==> config.mk <==
export PLATFORM = asap7
export DESIGN_NAME = pc_fetch_unit
export DESIGN_NICKNAME = d
export VERILOG_FILES = /design/src/rtl/pc_fetch_unit.sv
export SDC_FILE = /design/constraint.sdc
export NUM_CORES = 1
export LEC_CHECK = 0
export BUFFER_PORTS_ARGS = -buffer_cell BUFx2_ASAP7_75t_R
export CORE_UTILIZATION = 57
export CORNER = TC
export CTS_CLUSTER_DIAMETER = 25
export CTS_CLUSTER_SIZE = 40
export DETAILED_ROUTE_END_ITERATION = 10
export HOLD_SLACK_MARGIN = 3.0
export PLACE_DENSITY_LB_ADDON = 0.1
export SYNTH_ARGS = -nofsm -noshare
export SYNTH_HDL_FRONTEND = slang
export SYNTH_SLANG_ARGS = --single-unit
==> constraint.sdc <==
# times in ps, capacitances in fF
create_clock -name clk -period 810 [get_ports clk]
set_clock_uncertainty 10 [all_clocks]
set_input_delay 40.5 -clock clk [delete_from_list [all_inputs] [get_ports clk]]
set_output_delay 40.5 -clock clk [all_outputs]
set_load 5 [all_outputs]
==> src/rtl/pc_fetch_unit.sv <==
// rtl/pc_fetch_unit.sv - program counter register and instruction-fetch requester
module pc_fetch_unit #(
    parameter int              XLEN     = 32,
    parameter logic [XLEN-1:0] RESET_PC = '0
) (
    input  logic            clk,
    input  logic            reset,
    input  logic [1:0]      PCSrc,
    input  logic [XLEN-1:0] immExt,
    input  logic [XLEN-1:0] aluResult,
    input  logic            stall,
    input  logic            imem_req_ready,
    output logic            imem_req_valid,
    output logic [XLEN-1:0] imem_addr,
    output logic [XLEN-1:0] PC,
    output logic [XLEN-1:0] PCPlus4,
    output logic [XLEN-1:0] PCTarget,
    output logic            flush,
    output logic            misaligned
);

    localparam logic [1:0] S_BOOT  = 2'd0;
    localparam logic [1:0] S_FETCH = 2'd1;
    localparam logic [1:0] S_TRAP  = 2'd2;

    logic [1:0]      state;
    logic [XLEN-1:0] pc_q;
    logic [XLEN-1:0] pend_target;
    logic            pend_valid;
    logic            flush_q;
    logic            mis_q;

    logic [XLEN-1:0] target;
    logic            redirect;
    logic            bad_target;
    logic            handshake;

    assign PC         = pc_q;
    assign imem_addr  = pc_q;
    assign PCPlus4    = pc_q + XLEN'(4);
    assign PCTarget   = pc_q + immExt;
    assign flush      = flush_q;
    assign misaligned = mis_q;

    // Redirect target selection; jalr clears bit 0, reserved encoding behaves as sequential
    always_comb begin
        target   = PCTarget;
        redirect = 1'b0;
        case (PCSrc)
            2'b01: begin
                target   = PCTarget;
                redirect = 1'b1;
            end
            2'b10: begin
                target   = aluResult & ~{{(XLEN-1){1'b0}}, 1'b1};
                redirect = 1'b1;
            end
            default: begin
                target   = PCTarget;
                redirect = 1'b0;
            end
        endcase
        bad_target = redirect && (target[1:0] != 2'b00);
    end

    assign imem_req_valid = (state == S_FETCH) && !stall;
    assign handshake      = imem_req_valid && imem_req_ready;

    // Sequencing: PC advance, redirect hold-over, misalignment trap
    always_ff @(posedge clk or posedge reset) begin
        if (reset) begin
            state       <= S_BOOT;
            pc_q        <= RESET_PC;
            pend_target <= '0;
            pend_valid  <= 1'b0;
            flush_q     <= 1'b0;
            mis_q       <= 1'b0;
        end else begin
            flush_q <= 1'b0;
            case (state)
                S_BOOT: begin
                    state <= S_FETCH;
                end
                S_FETCH: begin
                    if (bad_target) begin
                        state      <= S_TRAP;
                        mis_q      <= 1'b1;
                        pend_valid <= 1'b0;
                    end else if (handshake) begin
                        pend_valid <= 1'b0;
                        if (redirect) begin
                            pc_q    <= target;
                            flush_q <= 1'b1;
                        end else if (pend_valid) begin
                            pc_q    <= pend_target;
                            flush_q <= 1'b1;
                        end else begin
                            pc_q <= PCPlus4;
                        end
                    end else if (redirect) begin
                        // Latest redirect wins over any older held one
                        pend_target <= target;
                        pend_valid  <= 1'b1;
                    end
                end
                S_TRAP: begin
                    state <= S_TRAP;
                end
                default: begin
                    state <= S_BOOT;
                end
            endcase
        end
    end

endmodule
; ---- Word level (Yosys, flattened, before mapping)
; Cells that the tools add are included.
[totals]
ff_bits = 69
input_bits = 70
output_inout_bits = 131
word_cells = 41
[classes]
n_eq_ne = 5
mux = 14
n_addsub = 2
n_reduce_logical = 12
bitwise_logic = 2
[ops]
columns = op, n
row1 = $mux 32, 3
row2 = $add 32x3->32 const B, 1
row3 = $add 32x32->32, 1
row4 = $mux 1, 9
row5 = $pmux 2 s3, 1
row6 = $eq 2x1->1 const B, 2
row7 = $eq 2x2->1 const B, 2
row8 = $reduce_and 2->1, 2
row9 = $reduce_and 4->1, 1
row10 = $logic_and 1x1->1, 3
row11 = $reduce_and 3->1, 1
row12 = $reduce_bool 3->1, 1
row13 = $logic_not 2->1, 1
row14 = $mux 2, 1
row15 = $ne 2x2->1 const B, 1
row16 = $not 1->1, 2
row17 = $reduce_bool 2->1, 1
row18 = $reduce_or 2->1, 1
row19 = $logic_not 1->1, 1

; ---- Depth between registers and ports, before layout
[depth]
word_depth = 7
ltp_mapped = 13
mapped_depth_nobuf = 12

; ---- Least setup slack after synthesis
; OpenSTA, ideal clock, no wires.
[synth_timing]
kind = register to register
start = register pc_q[2], in the netlist PC[2]
end = register pc_q[30], in the netlist PC[30]
stages_incl_launch_ff = 12
setup_ps = 24.5
slack_ps = 302.6
arrival_ps = 472.9
period_less_slack_ps = 507.4
path_buffers = 2
t_required_ps = 775.5
cell_sequence = DFFASRHQNx1 > OR4x1 > OR3x1 > OR5x1 > BUFx3 > OR5x1 > BUFx3 > OR3x2 > AND2x2 > OR4x1 > AND3x1 > AOI21x1
[synth_via]
elab_chain_cells = 3
word_cells_on_any_way = 5
cone_classes = add/sub: 2 / mux: 3
[synth_lines]
columns = item, line
row1 = "start, declared", 27  ; logic [XLEN-1:0] pc_q;
row2 = "start signal, assigned", 92  ; pc_q <= target;
row3 = "start signal, assigned", 95  ; pc_q <= pend_target;
row4 = "start signal, assigned", 98  ; pc_q <= PCPlus4;
row5 = $add 32x3->32 or $add 32x32->32 (tied branches), "40, 41"
row6 = $mux 32 (on tied branches), "94, 49"
row7 = $mux 32 (*), 91  ; if (redirect) begin
; Every way passes the cells marked *; elsewhere a longest branch is shown, timed or not.
; A chain may end at the register's enable or synchronous reset.

; ---- Final worst setup path
[layout_timing]
start = register pc_q[2], in the netlist PC[2]
end = output port PCPlus4[31]
[layout_via]
elab_chain_cells = 1
[layout_lines]
columns = item, line
row1 = $add 32x3->32, 40  ; assign PCPlus4 = pc_q + XLEN'(4);
row2 = "end, declared", 16  ; output logic [XLEN-1:0] PCPlus4,
; No other way between the ends.

==> summary.md <==
| Metric | Value |
|---|---|
| Drt wl/cell | 2.43 um |
| Cell area power density | 1870 mW/mm^2 |
| Share of layout cells above drive strength 1 | 50.0% |
| Yosys warns | 1 |
| Max-slew violation count | 0 |
| CP max FO | 7 |
| Clock Power Share | 32.6% |
| Vias/cell | 7.92 |
| Largest net degree at the start of global routing | 70 |
| Num CTS Buffers | 9 |
| Syn-to-layout area delta | 16.5% |
| # setup viols final | 0 |
| Root Buffer Master | BUFx4 |
| H-tree levels | 3 |
| Peak Freq | 1.62 GHz |
| Flop pwr share | 33.1% |
| Max-cap violations | 0 |
| Mapped Cells | 892 |
| P_leak | 0.114 uW |
| Int Pwr | 150 uW |
| Vias in the first global route | 8,720 |
| Post-CTS Setup Repair Bufs | 0 |
| Total power | 239 uW |
| Post-Synthesis Mean Instance Area | 0.123 sq um |
| VDD IR max | 0.000770 V |
| Sequential area share after synthesis | 23.9% |
| First-pass GRT wire length | 4440 um |
| Clk buf depth | 2 |
| Synth Cell Area | 110 sq um |
| Starting Density | 57.6% |
| Clk slew on worst S/H paths | 25 ps |
| IO buf count | 199 |
| Via count | 9,636 |
| Non-Filler Instances | 1,217 |
| Initial DRC Count | 238 |
| Final Hold Fails | 0 |
| Top FF cell, synth | DFFASRHQNx1 |
| Skew-Pair Late Insertion Delay | 65 ps |
| Routed Wire Length | 2950 um |
| Fill cells | 1,166 |
| HP Class | in2reg |
| Num rows | 51 |
| Crit path launch type | flip-flop |
| DRC | 0 |
| CP required | 760 ps |
| Total GRT Usage | 14.0% |
| Diode count | 0 |
| TritonCTS clock tree | done |
| Area of the multi-input gates | 74.6 sq um |
| Sw Pwr | 89.0 uW |
| First-pass iteration count of the detailed router | 4 |
| Fin area | 128 sq um |
| Comb power frac | 34.3% |
| Fin nets | 1,181 |
| Sw Ratio | 37.3% |
| Die area | 252 sq um |
| RSZ-0062 raised after global routing | no |
| HPWL Detailed | 2230 um |
| Die X | 15.9 um |
| Worst slew pin tran | 258 ps |
| Antenna viol nets, final | 0 |
| #FFs+latches synth | 69 |
| Crit path kind | reg2out |
| Die height | 15.9 um |
| Post-Place Cells | 1,191 |
| Core region area | 190 sq um |
| Hold buffers post-CTS | 8 |
| Register area | 26.2 sq um |
| Ys async rst share | 100% |
| Gp weighted congestion | 0.640 |
| Status | complete, no violations |
| Worst EP arrival | 566 ps |
| Boundary Pins | 201 |
| Setup TNS | 0 ps |
| Placed inst area | 125 sq um |
| Period utilisation layout | 76.2% |
| CTS sink cnt | 69 |
| Crit end category | output pin |
| Tmin final | 617 ps |
| Slew Limit Headroom | 19.2% |
| Synth unique cells | 41 |
| Total gr overflow | 0 |
| Hold_ws | 7.35 ps |
| Post-CTS resize count | 0 |
[final timing paths]
check | start | endpoint | slack, ps | depth (start not counted)
max in group asynchronous | reset | pend_target[8]$_DFFE_PP0P_ | 700 | 3
worst max-delay path | PC[2]$_DFFE_PP0P_ | PCPlus4[31] | 193 | 8
worst min-delay path | aluResult[7] | pend_target[7]$_DFFE_PP0P_ | 7 | 3
worst min register to register | PC[1]$_DFFE_PP0P_ | PC[1]$_DFFE_PP0P_ | 46 | 1
min in group asynchronous | reset | PC[1]$_DFFE_PP0P_ | 15 | 3
worst max register to register | PC[2]$_DFFE_PP0P_ | PC[30]$_DFFE_PP0P_ | 275 | 9
[registers in the layout (all words and copies together), names as in the netlist]
| register | count |
|---|---|
| PC | 32 |
| pend_target | 32 |
| state | 2 |
| flush | 1 |
| misaligned | 1 |
| pend_valid | 1 |
[worst max-delay path, stage by stage (launching register included)]
cell and delay [ps]:
DFFASRHQNx1 85, OR4x1 61, OR3x1 50, OR5x1 79, OR5x1 77, OR3x2 53
NOR2x1 22, XNOR2x2 39, BUFx2 27
[power by group through the flow]
stage / clock, uW / sequential [uW] / combinational [uW]
after detailed placement: 0 / 81.4 / 80.3
after global routing: 81.4 / 79.3 / 84.9
after floorplan: 0 / 81.1 / 61.7
after global placement: 0 / 81.4 / 80.1
after CTS: 78.2 / 79.1 / 81.2
final: 77.7 / 79.1 / 81.8
[layer usage]
metal | GRT usage, % | routed length, um
M7 | 0 | 0
M6 | 0 | 0
M5 | 4.08 | 140
M4 | 4.44 | 401
M3 | 28.3 | 1400
M2 | 31.8 | 1010
[area by class of cell]
type                       instances  share of cell area [%]
timing repair buffer             215                    12.4
clock buffer                      12                    1.18
tap                              102                    2.33
sequential                        69                    20.5
multi-input combinational        673                    58.5
clock inverter                     4                   0.263
inverter                          73                    2.51
tie                               69                    2.36
[synthesized netlist by cell type (9+ instances only)]
master	instances	share of area, %
INVx1	73	2.9
OR3x1	29	2.3
OA211x2	46	4.9
OR2x2	34	2.7
AO221x1	15	2.0
NAND2x1	60	4.8
AO22x1	16	1.9
DFFASRHQNx1	69	24
OAI21x1	22	2.3
OA21x2	47	4.4
OR4x1	14	1.3
AOI21x1	19	2.0
AO21x1	68	5.4
AO32x1	15	1.6
AND2x2	88	7.0
XNOR2x2	64	9.4
NOR2x1	13	1.0
MAJx2	9	1.1
XOR2x2	14	2.0
BUFx2	74	4.9
AND3x1	44	3.5
[cell usage in the layout (no fill, tap or decap), drive strengths merged, types with 6 or more instances in the layout]
cell,netlist,final
BUF,76,227
MAJ,9,9
AND2,89,89
OR4,14,14
AO32,15,15
AND3,44,44
AO221,15,15
AO22,16,16
OAI21,22,22
AND4,7,7
AO21,68,68
NOR2,13,13
DFFASRHQN,69,69
OA22,6,6
INV,73,77
OR3,30,30
XNOR2,64,64
NAND2,60,60
AOI21,19,19
OA21,47,47
OA211,46,46
TIEHI,1,69
XOR2,14,14
OR2,34,34
[metrics by stage]
step                setup WS (ps)  util [%]
global placement              274      65.7
global route                  187      67.1
finish                        193      67.1
floorplan                     303         -
CTS                           197      67.0
detailed placement            273      65.7
[cells by family (layout without fill, tap and decap cells)]
logic type	count (synthesis)	after routing	synth area share, %
compound gates	283	283	30.4
xor+xnor	78	78	11.4
fa+ha+maj	10	10	1.26
buf+inv	149	304	7.99
flops	69	69	23.9
other cells	1	69	0.0399
simple gates	302	302	25.0
Note: power is estimated with default switching activity, not from simulation.
